[src/rtl/mux4_rr_feeder_pkg.sv]
// Shared constants and types for the 4:1 mux feeder family.
package mux4_rr_feeder_pkg;

  localparam int MUX_WIDTH = 20;
  localparam int MUX_NCH   = 4;
  localparam int SEL_W     = 2;

  typedef enum logic {
    IDLE    = 1'b0,
    PRESENT = 1'b1
  } state_t;

endpackage

[src/rtl/mux4_rr_feeder_rr_arb4.sv]
// Combinational 4-way round-robin picker: first set request after LastGrant wins.
module rr_arb4
  import mux4_rr_feeder_pkg::*;
(
  input  logic [3:0]       Full,
  input  logic [SEL_W-1:0] LastGrant,
  output logic [SEL_W-1:0] Winner,
  output logic             AnyReq
);

  logic             found;
  logic [SEL_W-1:0] idx;

  // Walk LastGrant+1 .. LastGrant+4 (mod 4); the 2-bit add provides the wrap.
  always_comb begin
    Winner = LastGrant;
    AnyReq = |Full;
    found  = 1'b0;
    idx    = LastGrant;
    for (int k = 1; k <= 4; k++) begin
      idx = LastGrant + SEL_W'(k);
      if (!found && Full[idx]) begin
        Winner = idx;
        found  = 1'b1;
      end
    end
  end

endmodule

[src/rtl/mux4_rr_feeder.sv]
// Feeder for a combinational 20-bit 4:1 mux: one buffered word per channel,
// round-robin grant, valid/ready handshake toward a single consumer.
module mux4_rr_feeder
  import mux4_rr_feeder_pkg::*;
#(
  parameter int WIDTH = MUX_WIDTH,
  parameter int NCH   = MUX_NCH
) (
  input  logic             Clk,
  input  logic             Reset_n,
  input  logic [WIDTH-1:0] InData0,
  input  logic [WIDTH-1:0] InData1,
  input  logic [WIDTH-1:0] InData2,
  input  logic [WIDTH-1:0] InData3,
  input  logic [NCH-1:0]   InValid,
  output logic [NCH-1:0]   InAck,
  output logic [WIDTH-1:0] Hold0,
  output logic [WIDTH-1:0] Hold1,
  output logic [WIDTH-1:0] Hold2,
  output logic [WIDTH-1:0] Hold3,
  output logic [SEL_W-1:0] Select,
  output logic             OutValid,
  input  logic             OutReady
);

  state_t                     state;
  logic [NCH-1:0]             full;
  logic [NCH-1:0][WIDTH-1:0]  din;
  logic [NCH-1:0][WIDTH-1:0]  hold_q;
  logic [SEL_W-1:0]           last_grant;
  logic [SEL_W-1:0]           winner;
  logic                       any_req;
  logic                       xfer;

  assign din[0] = InData0;
  assign din[1] = InData1;
  assign din[2] = InData2;
  assign din[3] = InData3;

  assign Hold0 = hold_q[0];
  assign Hold1 = hold_q[1];
  assign Hold2 = hold_q[2];
  assign Hold3 = hold_q[3];

  // A transfer only happens from PRESENT; OutReady is ignored otherwise.
  assign xfer = (state == PRESENT) && OutReady;

  rr_arb4 u_arb (
    .Full      (full),
    .LastGrant (last_grant),
    .Winner    (winner),
    .AnyReq    (any_req)
  );

  // Per-channel capture. Capture needs !full, and a free only hits a full slot,
  // so the two never collide; a freed slot refills no earlier than next cycle.
  // hold_q is frozen while full, which keeps the mux output stable while presented.
  always_ff @(posedge Clk or negedge Reset_n) begin
    if (!Reset_n) begin
      hold_q <= '0;
      full   <= '0;
      InAck  <= '0;
    end else begin
      for (int i = 0; i < NCH; i++) begin
        InAck[i] <= InValid[i] && !full[i];
        if (InValid[i] && !full[i]) begin
          hold_q[i] <= din[i];
          full[i]   <= 1'b1;
        end else if (xfer && (Select == SEL_W'(i))) begin
          full[i]   <= 1'b0;
        end
      end
    end
  end

  // Grant FSM: arbitrate on registered full bits in IDLE, present until accepted.
  // last_grant resets to 3 so channel 0 is first in line.
  always_ff @(posedge Clk or negedge Reset_n) begin
    if (!Reset_n) begin
      state      <= IDLE;
      Select     <= '0;
      OutValid   <= 1'b0;
      last_grant <= SEL_W'(3);
    end else begin
      case (state)
        IDLE: begin
          if (any_req) begin
            Select   <= winner;
            OutValid <= 1'b1;
            state    <= PRESENT;
          end
        end
        PRESENT: begin
          if (OutReady) begin
            last_grant <= Select;
            OutValid   <= 1'b0;
            state      <= IDLE;
          end
        end
        default: state <= IDLE;
      endcase
    end
  end

endmodule
[config.mk]
export PLATFORM = asap7
export DESIGN_NAME = mux4_rr_feeder
export DESIGN_NICKNAME = d
export VERILOG_FILES = /design/src/rtl/mux4_rr_feeder_pkg.sv /design/src/rtl/mux4_rr_feeder_rr_arb4.sv /design/src/rtl/mux4_rr_feeder.sv
export SDC_FILE = /design/constraint.sdc
export NUM_CORES = 1
export LEC_CHECK = 0
export BUFFER_PORTS_ARGS = -buffer_cell BUFx2_ASAP7_75t_R
export CORE_ASPECT_RATIO = 0.8
export CORE_UTILIZATION = 31
export CORNER = WC
export CTS_CLUSTER_DIAMETER = 25
export CTS_CLUSTER_SIZE = 30
export DETAILED_ROUTE_END_ITERATION = 10
export PLACE_DENSITY = 0.56
export SYNTH_ARGS = -nofsm -noshare
export SYNTH_HDL_FRONTEND = slang
export SYNTH_HIERARCHICAL = 1
export SYNTH_MINIMUM_KEEP_SIZE = 0
export SYNTH_SLANG_ARGS = --single-unit
[constraint.sdc]
# times in ps, capacitances in fF
create_clock -name Clk -period 380 [get_ports Clk]
set_input_delay 19 -clock Clk [delete_from_list [all_inputs] [get_ports Clk]]
set_output_delay 19 -clock Clk [all_outputs]
set_load 10 [all_outputs]
==> results of run 1 <==
==> where the power goes <==
part           total, mW  internal, mW  switching (mW)
combinational      0.908         0.305           0.602
sequential         0.442         0.382          0.0603
clock              0.132        0.0539          0.0781
total               1.48         0.741           0.740
==> cells in the mapped netlist <==
cell type	number	share of area, %
NOR2x1	41	5.8
INVx4	1	0.14
AOI21x1	1	0.19
BUFx3	11	1.6
BUFx2	2	0.24
AO21x1	45	6.4
AO21x2	39	6.5
TIEHIx1	1	0.071
AO32x1	1	0.19
DFFASRHQNx1	94	58
BUFx4f	2	0.38
NAND2x2	2	0.48
AND3x1	39	5.6
INVx2	6	0.57
NAND2x1	4	0.57
AOI22x1	1	0.24
INVx1	94	6.7
OA21x2	12	2.0
BUFx12f	4	1.7
OAI21x1	1	0.19
OAI22x1	1	0.24
BUFx6f	2	0.48
OR4x1	1	0.17
OR5x1	4	0.76
AND2x4	2	0.48
OR2x2	2	0.29
==> layout by cell type, fill, tap and decap left out, types with 4 or more instances in the layout <==
cell / synthesis / layout
BUFx4: 0 / 10
TIEHIx1: 1 / 94
DFFASRHQNx1: 94 / 94
NAND2x1: 4 / 4
AO21x1: 45 / 45
OA21x2: 12 / 12
BUFx2: 2 / 390
AO21x2: 39 / 39
OR5x1: 4 / 4
NOR2x1: 41 / 41
AND3x1: 39 / 39
INVx2: 6 / 6
INVx1: 94 / 94
==> final timing paths <==
path / endpoint / slack [ps] / cells after the start
setup / recovery: Select[1] / 31 / 6
hold / removal: Hold3[7] / 7 / 4
setup reg to reg: Select[1] / 31 / 6
hold reg to reg: Hold0[0] / 102 / 2
max in group asynchronous: last_grant[1] / 302 / 4
min in group Clk: full[3] / 13 / 4
==> kinds of logic (layout without fill, tap and decap cells) <==
group                  Yosys count  count (layout)  share of synthesized area (%)
AO/OA/AOI/OAI                  101             101                           15.9
buffers and inverters          122             512                           11.8
flip-flops                      94              94                           58.1
other                            1              94                         0.0713
AND/OR/NAND/NOR                 95              95                           14.1
==> layer usage <==
metal	global-route usage, %	part of all wire, %	wire length, um	vias up
M6	0	0	0	0
M4	3.47	9.4	145	79
M1	-	-	-	2139
M2	16.3	40	621	2946
M3	12.9	47	718	328
M7	0	0	0	-
M5	1.89	3.6	56	0
==> stage by stage <==
step | worst slack [ps] | utilization, % | total power [mW] | instance area [um^2] | cells
final | 31.3 | 49.5 | 1.48 | 96.2 | 988
after global routing | 15.8 | 49.5 | 1.53 | 96.2 | 988
after CTS | 32.1 | 47.3 | 1.48 | 92.1 | 931
after detailed placement | 39.0 | 40.5 | 1.30 | 78.9 | 758
after global placement | 44.7 | 40.5 | 1.30 | 78.9 | 758
after floorplan | 20.9 | - | 1.15 | 65.4 | 506
==> flip-flops by register name, summed over array words and instances (netlist names) <==
register / count
Hold3: 20
Select: 2
full: 4
Hold2: 20
OutValid: 1
InAck: 4
Hold0: 20
Hold1: 20
last_grant: 2
state: 1
==> cell type report <==
| type | count | area share, % |
|---|---|---|
| Timing Repair Buffer | 395 | 30.2 |
| Tap cell | 92 | 2.79 |
| Clock inverter | 4 | 0.379 |
| Clock buffer | 12 | 1.39 |
| Tie cell | 94 | 4.27 |
| Sequential cell | 94 | 37.0 |
| Multi-Input combinational cell | 196 | 19.2 |
| Inverter | 101 | 4.73 |
==> worst max-delay path: stages (launching register included) <==
cell,delay [ps]
DFFASRHQNx1,93
INVx1,53
NOR2x1,39
AO32x1,55
AOI21x1,19
AND3x1,38
AO21x1,25
==> flow_summary.json, run 1 <==
{
  "antenna_cells": 0,
  "clk_latency_ps": 95,
  "seq_area_um2": 35.6,
  "hpwlAfterDp_mm": 1.01,
  "syn_area_um2": 61.4,
  "cts_post_setup_buffers_inserted": 0,
  "setup_viol": 0,
  "num_io_pins": 174,
  "fin_nets": 978,
  "crit_arrival_ps": 417,
  "cp_max_fo": 6,
  "finalCritPeriodShare_pct": 91.8,
  "p_leak_nw": 924,
  "post-route-min-period_ps": 349,
  "die_x_um": 17.7,
  "hold_ws_ps": 6.74,
  "cp-startpoint": "last_grant[1]",
  "relSlewSlack_pct": 51.5,
  "cp.required_ps": 449,
  "avgRoutedWirePerCell_um": 1.56,
  "area.growth.synth_to_final_pct": 56.8,
  "drv_slew": 0,
  "max-vdd-ir-drop_uv": 4930,
  "yosysWarnings": 33,
  "worstSetupPathType": "reg -> reg",
  "grt_max_degree": 42,
  "synth_seq_cells": 94,
  "vias": 5492,
  "grt_pass1_wl_mm": 2.39,
  "die_area_um2": 259,
  "startpoint_type": "flop",
  "run_status": "finished clean",
  "track_usage_pct": 7.03,
  "gp_congestion": 0.546,
  "synthDistinctLibCells": 26,
  "finalSetupTns_ps": 0,
  "fillCellCount": 1003,
  "drive_gt1_share_pct": 53.0,
  "drt_iter0_drc": 93,
  "tightest_slew_ps": 155,
  "cts_hold_buf": 157,
  "multi_input_area_um2": 18.5,
  "portBuffers": 173,
  "hold_viol_final": 0,
  "powerDensity_nw_per_um2": 15400,
  "die_h_um": 14.6,
  "cts_root_buffer": "BUFx4",
  "synthCells": 413,
  "initial_utilization_pct": 31.6,
  "min_path_type": "in -> async",
  "drt_first_pass_iters": 3,
  "fp.coreArea_um2": 194,
  "max_freq_mhz": 2870,
  "cap_violations": 0,
  "fin_skew_ps": 6.00,
  "vias_per_cell": 5.56,
  "grt_pass1_vias": 5111,
  "drt-total-wl_mm": 1.54,
  "cp-end-kind": "flop",
  "clock_sinks": 94,
  "syn_area_per_cell_um2": 0.149,
  "clk_pin_slew_ps": 43,
  "rsz0062_at_grt": "no",
  "yosysSeqAreaShare_pct": 58.1,
  "cts_buffer_depth": 2,
  "final_antenna_net_count": 0,
  "cts_buffers": 9,
  "cts-htree-levels": 3,
  "r2r-start": "last_grant[1]",
  "rows": 46,
  "cts_tree": "built",
  "gr-total-overflow": 0,
  "drcViolationCount": 0
}
Power figures use the tool's default switching activity.
==> run 2: changes to the inputs <==
--- a/config.mk
+++ b/config.mk
@@ -5,6 +5,7 @@
 export SDC_FILE = /design/constraint.sdc
 export NUM_CORES = 1
 export LEC_CHECK = 0
+export ABC_AREA = 1
 export BUFFER_PORTS_ARGS = -buffer_cell BUFx2_ASAP7_75t_R
 export CORE_ASPECT_RATIO = 0.8
 export CORE_UTILIZATION = 31
@@ -12,6 +13,7 @@
 export CTS_CLUSTER_DIAMETER = 25
 export CTS_CLUSTER_SIZE = 30
 export DETAILED_ROUTE_END_ITERATION = 10
+export MAX_ROUTING_LAYER = M5
 export PLACE_DENSITY = 0.56
 export SYNTH_ARGS = -nofsm -noshare
 export SYNTH_HDL_FRONTEND = slang
==> flow_summary.json, run 2 <==
{
  "rr_worst_depth": 11,
  "worst_slack_ps": -10.6,
  "synthCells": 437,
  "yosysSeqAreaShare_pct": 54.4,
  "synth_seq_cells": 94,
  "num_io_pins": 174,
  "finalSetupTns_ps": -20.7,
  "clk_pin_slew_ps": 45,
  "drt_first_pass_iters": 4,
  "portBuffers": 173,
  "hold_viol_final": 0,
  "tightest_slew_ps": 128,
  "max-vdd-ir-drop_uv": 6390,
  "max_freq_mhz": 2560,
  "cap_violations": 0,
  "setup_viol": 2,
  "relSlewSlack_pct": 59.8,
  "gp_congestion": 0.566,
  "yosysWarnings": 33,
  "synth_most_common_cell": "INVx1",
  "m4WireLength_um": 96,
  "finalCritPeriodShare_pct": 103,
  "layout_commonest_cell": "BUFx2",
  "yosysTopAreaCell": "DFFASRHQNx1",
  "synth_async_sr_flop_share_pct": 100,
  "failed_checks": "setup timing",
  "powerDensity_nw_per_um2": 15900,
  "avgRoutedWirePerCell_um": 1.47,
  "cp-end-kind": "flop",
  "drive_gt1_share_pct": 58.3,
  "cts_buffers": 9,
  "die_x_um": 18.3,
  "initial_utilization_pct": 31.9,
  "regToRegSetupSlack_ps": -11,
  "cts_tree": "built",
  "rows": 47,
  "synth_top_area_share_pct": 54.4,
  "hpwlAfterDp_mm": 1.11,
  "grt_pass1_vias": 5312,
  "run_status": "finished with violations",
  "synth_ff_type": "DFFASRHQNx1",
  "clk_latency_ps": 98,
  "drcViolationCount": 0,
  "r2r-start": "last_grant[0]",
  "dp_cells": 802,
  "clock_sinks": 94,
  "syn_area_per_cell_um2": 0.150,
  "wl_m3_um": 781,
  "syn_area_um2": 65.5,
  "reg2reg_to": "Select[1]",
  "drt_iter0_drc": 79,
  "fin_nets": 1062,
  "vias": 5616,
  "cts-htree-levels": 3,
  "track_usage_pct": 8.99,
  "vias_per_cell": 5.23,
  "grt_max_degree": 40,
  "antenna_cells": 0,
  "p_leak_nw": 996,
  "gr-total-overflow": 0,
  "cts_buffer_depth": 2,
  "utilization_pct": 50.9,
  "post-route-min-period_ps": 391,
  "worstSetupPathType": "reg -> reg",
  "cp.required_ps": 441,
  "final_antenna_net_count": 0,
  "synthDistinctLibCells": 24,
  "grt_pass1_wl_mm": 2.51,
  "min_path_type": "in -> async",
  "crit_arrival_ps": 452,
  "synth_top_cells_by_area": "DFFASRHQNx1, OA21x2, NAND2x1",
  "final_cell_mix": "BUFx2, INVx1, DFFASRHQNx1, TIEHIx1, NAND2x1",
  "rsz0062_at_grt": "yes",
  "cts_root_buffer": "BUFx4",
  "synth_common_cells": "INVx1, DFFASRHQNx1, NAND2x1, OA21x2, OAI21x1",
  "drv_slew": 0,
  "dp_slack_ps": -13.6,
  "area.growth.synth_to_final_pct": 59.6,
  "die_area_um2": 274,
  "cp_max_fo": 5,
  "die_h_um": 15.0,
  "drt-total-wl_mm": 1.58,
  "wl_m2_um": 591,
  "stdcell_count": 1074,
  "startpoint_type": "flop",
  "fp.coreArea_um2": 206,
  "fin_skew_ps": 8.43
}
==> run 2: report_power, final <==
| group | internal (mW) | switching (mW) | leakage, nW |
|---|---|---|---|
| Combinational | 0.415 | 0.650 | 719 |
| Clock | 0.0492 | 0.0811 | 27.7 |
| Sequential | 0.391 | 0.0767 | 250 |
| Total | 0.855 | 0.808 | 996 |
==> run 2: area by class of cell <==
| class | instances | area, um^2 |
|---|---|---|
| Timing Repair Buffer | 453 | 33.6 |
| Sequential cell | 94 | 35.6 |
| Inverter | 104 | 4.75 |
| Clock buffer | 11 | 1.17 |
| Fill cell | 1104 | 101 |
| Tie cell | 94 | 4.11 |
| Clock inverter | 5 | 0.714 |
| Tap cell | 94 | 2.74 |
| Multi-Input combinational cell | 219 | 21.8 |
==> run 2: worst max-delay path by stage <==
stage                            to  cells past startpoint  slack [ps]           from
final                     Select[1]                     11         -11  last_grant[0]
after global routing      Select[1]                     12         -29  last_grant[0]
after CTS                 Select[1]                     11         -12  last_grant[0]
after detailed placement  Select[0]                     11         -14  last_grant[0]
after global placement    Select[0]                     11          -3  last_grant[0]
after floorplan           Select[1]                     10         0.4  last_grant[0]
==> run 2: layer usage <==
layer	vias to the layer above	global-route usage [%]	part of all wire (%)
M7	-	-	0
M6	0	-	0
M5	0	3.11	7.0
M4	126	2.08	6.1
M3	268	14.3	49
M2	2950	14.4	37
M1	2272	-	-
==> run 2: worst max-delay path: stages (launching register included) <==
cell         delay, ps
DFFASRHQNx1        100
INVx2               24
BUFx6f              34
INVx4               14
AND2x4              29
OAI21x1             25
NAND2x1             27
OAI21x1             26
OAI21x1             21
OAI21x1             21
NAND2x1             19
OAI21x1             14
==> run 2: timing repair <==
action / CTS / global route
pin swaps: 5 / 0
setup buffers: 2 / 0
endpoints found under the setup margin: 2 / 2
cloned: 1 / 0
hold buffers: 165 / 88
hold endpoints to repair: 130 / 38
==> run 2: kinds of logic after synthesis <==
family | count (synthesis) | synth area share, %
flip-flops | 94 | 54.4
buffers and inverters | 123 | 12.3
AND/OR/NAND/NOR | 117 | 16.6
other | 1 | 0.0668
AO/OA/AOI/OAI | 99 | 15.8
XOR/XNOR | 3 | 0.801
==> run 2: through the flow <==
step / hold slack (ps) / power [mW] / cell area [um^2]
final: 7.82 / 1.66 / 105
after global routing: 3.28 / 1.72 / 105
after CTS: -53.3 / 1.63 / 98.2
after detailed placement: 59.6 / 1.40 / 83.8
after global placement: 59.3 / 1.40 / 83.8
after floorplan: -23.8 / 1.25 / 69.6
==> run 3: changes to the inputs <==
--- a/config.mk
+++ b/config.mk
@@ -6,6 +6,7 @@
 export NUM_CORES = 1
 export LEC_CHECK = 0
 export ABC_AREA = 1
+export ABC_CLOCK_PERIOD_IN_PS = 500
 export BUFFER_PORTS_ARGS = -buffer_cell BUFx2_ASAP7_75t_R
 export CORE_ASPECT_RATIO = 0.8
 export CORE_UTILIZATION = 31
==> constraint.sdc (replaced) <==
# times in ps, capacitances in fF
create_clock -name Clk -period 500 [get_ports Clk]
set_input_delay 25 -clock Clk [delete_from_list [all_inputs] [get_ports Clk]]
set_output_delay 25 -clock Clk [all_outputs]
set_load 10 [all_outputs]
==> flow_summary.json, run 3 (synthesized netlist as in run 2, its figures left out) <==
{
  "vias": 5259,
  "min_path_type": "in -> reg",
  "grt_max_degree": 61,
  "finalCritPeriodShare_pct": 88.9,
  "grt_pass1_vias": 5229,
  "cts_root_buffer": "BUFx4",
  "regToRegSetupSlack_ps": 56,
  "vias_per_cell": 5.33,
  "max_freq_mhz": 2250,
  "die_h_um": 15.0,
  "crit_top_cell": "OAI21x1",
  "cts_tree": "built",
  "hold_path_startpoint": "InData0[5]",
  "utilization_pct": 47.4,
  "gp_congestion": 0.548,
  "critPathMaxStageDelay_ps": 93,
  "cts_resized": 0,
  "hold_ws_ps": 9.57,
  "reg2reg_to": "Select[1]",
  "avgRoutedWirePerCell_um": 1.54,
  "hpwlAfterDp_mm": 1.09,
  "grt_pass1_wl_mm": 2.48,
  "crit_buf_inv": 1,
  "portBuffers": 173,
  "fp.coreArea_um2": 206,
  "drt-total-wl_mm": 1.52,
  "worstSetupPathType": "reg -> reg",
  "cts_post_setup_buffers_inserted": 0,
  "r2r-start": "last_grant[0]",
  "fin_area_um2": 97.5,
  "die_area_um2": 274,
  "drt_first_pass_iters": 4,
  "gr-total-overflow": 0,
  "clk_latency_ps": 96,
  "crit_arrival_ps": 505,
  "drv_slew": 0,
  "setup_viol": 0,
  "final_cell_mix": "BUFx2, INVx1, DFFASRHQNx1, TIEHIx1, NAND2x1",
  "cp_max_fo": 9,
  "fin_nets": 976,
  "track_usage_pct": 8.84,
  "crit_slowest_cell": "DFFASRHQNx1",
  "max-vdd-ir-drop_uv": 4870,
  "rr_worst_depth": 9,
  "cap_violations": 0,
  "tightest_slew_ps": 176,
  "num_io_pins": 174,
  "powerDensity_nw_per_um2": 12000,
  "relSlewSlack_pct": 44.9,
  "cts-htree-levels": 3,
  "drcViolationCount": 0,
  "clock_sinks": 94,
  "hold_viol_final": 0,
  "p_leak_nw": 895,
  "cp-end-kind": "flop",
  "layout_commonest_cell": "BUFx2",
  "run_status": "finished clean",
  "startpoint_type": "flop",
  "cts_buffers": 9,
  "cts_buffer_depth": 2,
  "power.total_mw": 1.17,
  "hold_end": "Hold0[5]",
  "whs_path_depth": 4,
  "post-route-min-period_ps": 444,
  "finalSetupTns_ps": 0,
  "drt_iter0_drc": 55,
  "initial_utilization_pct": 31.9,
  "rsz0062_at_grt": "no",
  "drive_gt1_share_pct": 54.0,
  "fillCellCount": 1083,
  "clk_pin_slew_ps": 43,
  "crit_chain": "INVx1 > XNOR2x1 > OAI21x1 > AND2x4 > NAND2x1 > OAI21x1 > OAI21x1 > NAND2x1 > OAI21x1",
  "die_x_um": 18.3,
  "rows": 47,
  "area.growth.synth_to_final_pct": 48.9,
  "fin_skew_ps": 7.67,
  "cpLargestDelayFamily": "flip-flops",
  "final_antenna_net_count": 0,
  "cp.required_ps": 561,
  "antenna_cells": 0,
  "dpl_cell_area_um2": 82.4
}
[run 3: per-layer routing]
metal	wire [um]	global-route usage (%)	vias to the layer above
M7	0	-	-
M4	108	2.80	124
M5	109	3.04	0
M1	-	-	2098
M3	750	13.8	272
M6	0	-	0
M2	554	13.7	2765
[run 3: final cells by class]
type | count | area, um^2 | share of cell area, %
clock buffers | 11 | 1.20 | 1.23
inverters | 104 | 4.71 | 4.83
flip-flops and latches | 94 | 35.6 | 36.5
clock inverters | 4 | 0.379 | 0.389
tie cells | 94 | 4.11 | 4.22
repair buffers | 367 | 27.0 | 27.7
well taps | 94 | 2.74 | 2.81
multi-input cells | 219 | 21.8 | 22.3
[run 3: stage by stage]
step	instances	worst slack, ps
floorplan	530	120
global placement	786	79.9
detailed placement	786	63.8
CTS	964	57.2
global route	987	33.0
finish	987	55.7
[run 3: worst max path at each step]
stage / from / end / slack, ps / depth (start not counted)
after floorplan: last_grant[0] / Select[1] / 120 / 10
after global placement: last_grant[0] / Select[1] / 80 / 9
after detailed placement: last_grant[0] / Select[1] / 64 / 9
after CTS: last_grant[0] / Select[1] / 57 / 9
after global routing: last_grant[0] / Select[1] / 33 / 8
final: last_grant[0] / Select[1] / 56 / 9
[run 3: worst register-to-register path: stages (launching register included)]
cell and delay (ps):
DFFASRHQNx1 93, INVx1 80, XNOR2x1 70, OAI21x1 38
AND2x4 40, NAND2x1 19, OAI21x1 18, OAI21x1 21
NAND2x1 19, OAI21x1 14
[run 3: report_power, final]
group          switching, mW  leakage [nW]  internal, mW  total [mW]
Combinational          0.470           619         0.249       0.719
Clock                 0.0584          26.4        0.0372      0.0956
Sequential            0.0608           250         0.297       0.358
Total                  0.589           895         0.583        1.17
[run 3: what timing repair did]
item                                    in CTS  in global routing
endpoints found under the setup margin       0                  0
endpoints found under the hold margin      145                 75
hold buffers                               163                 23
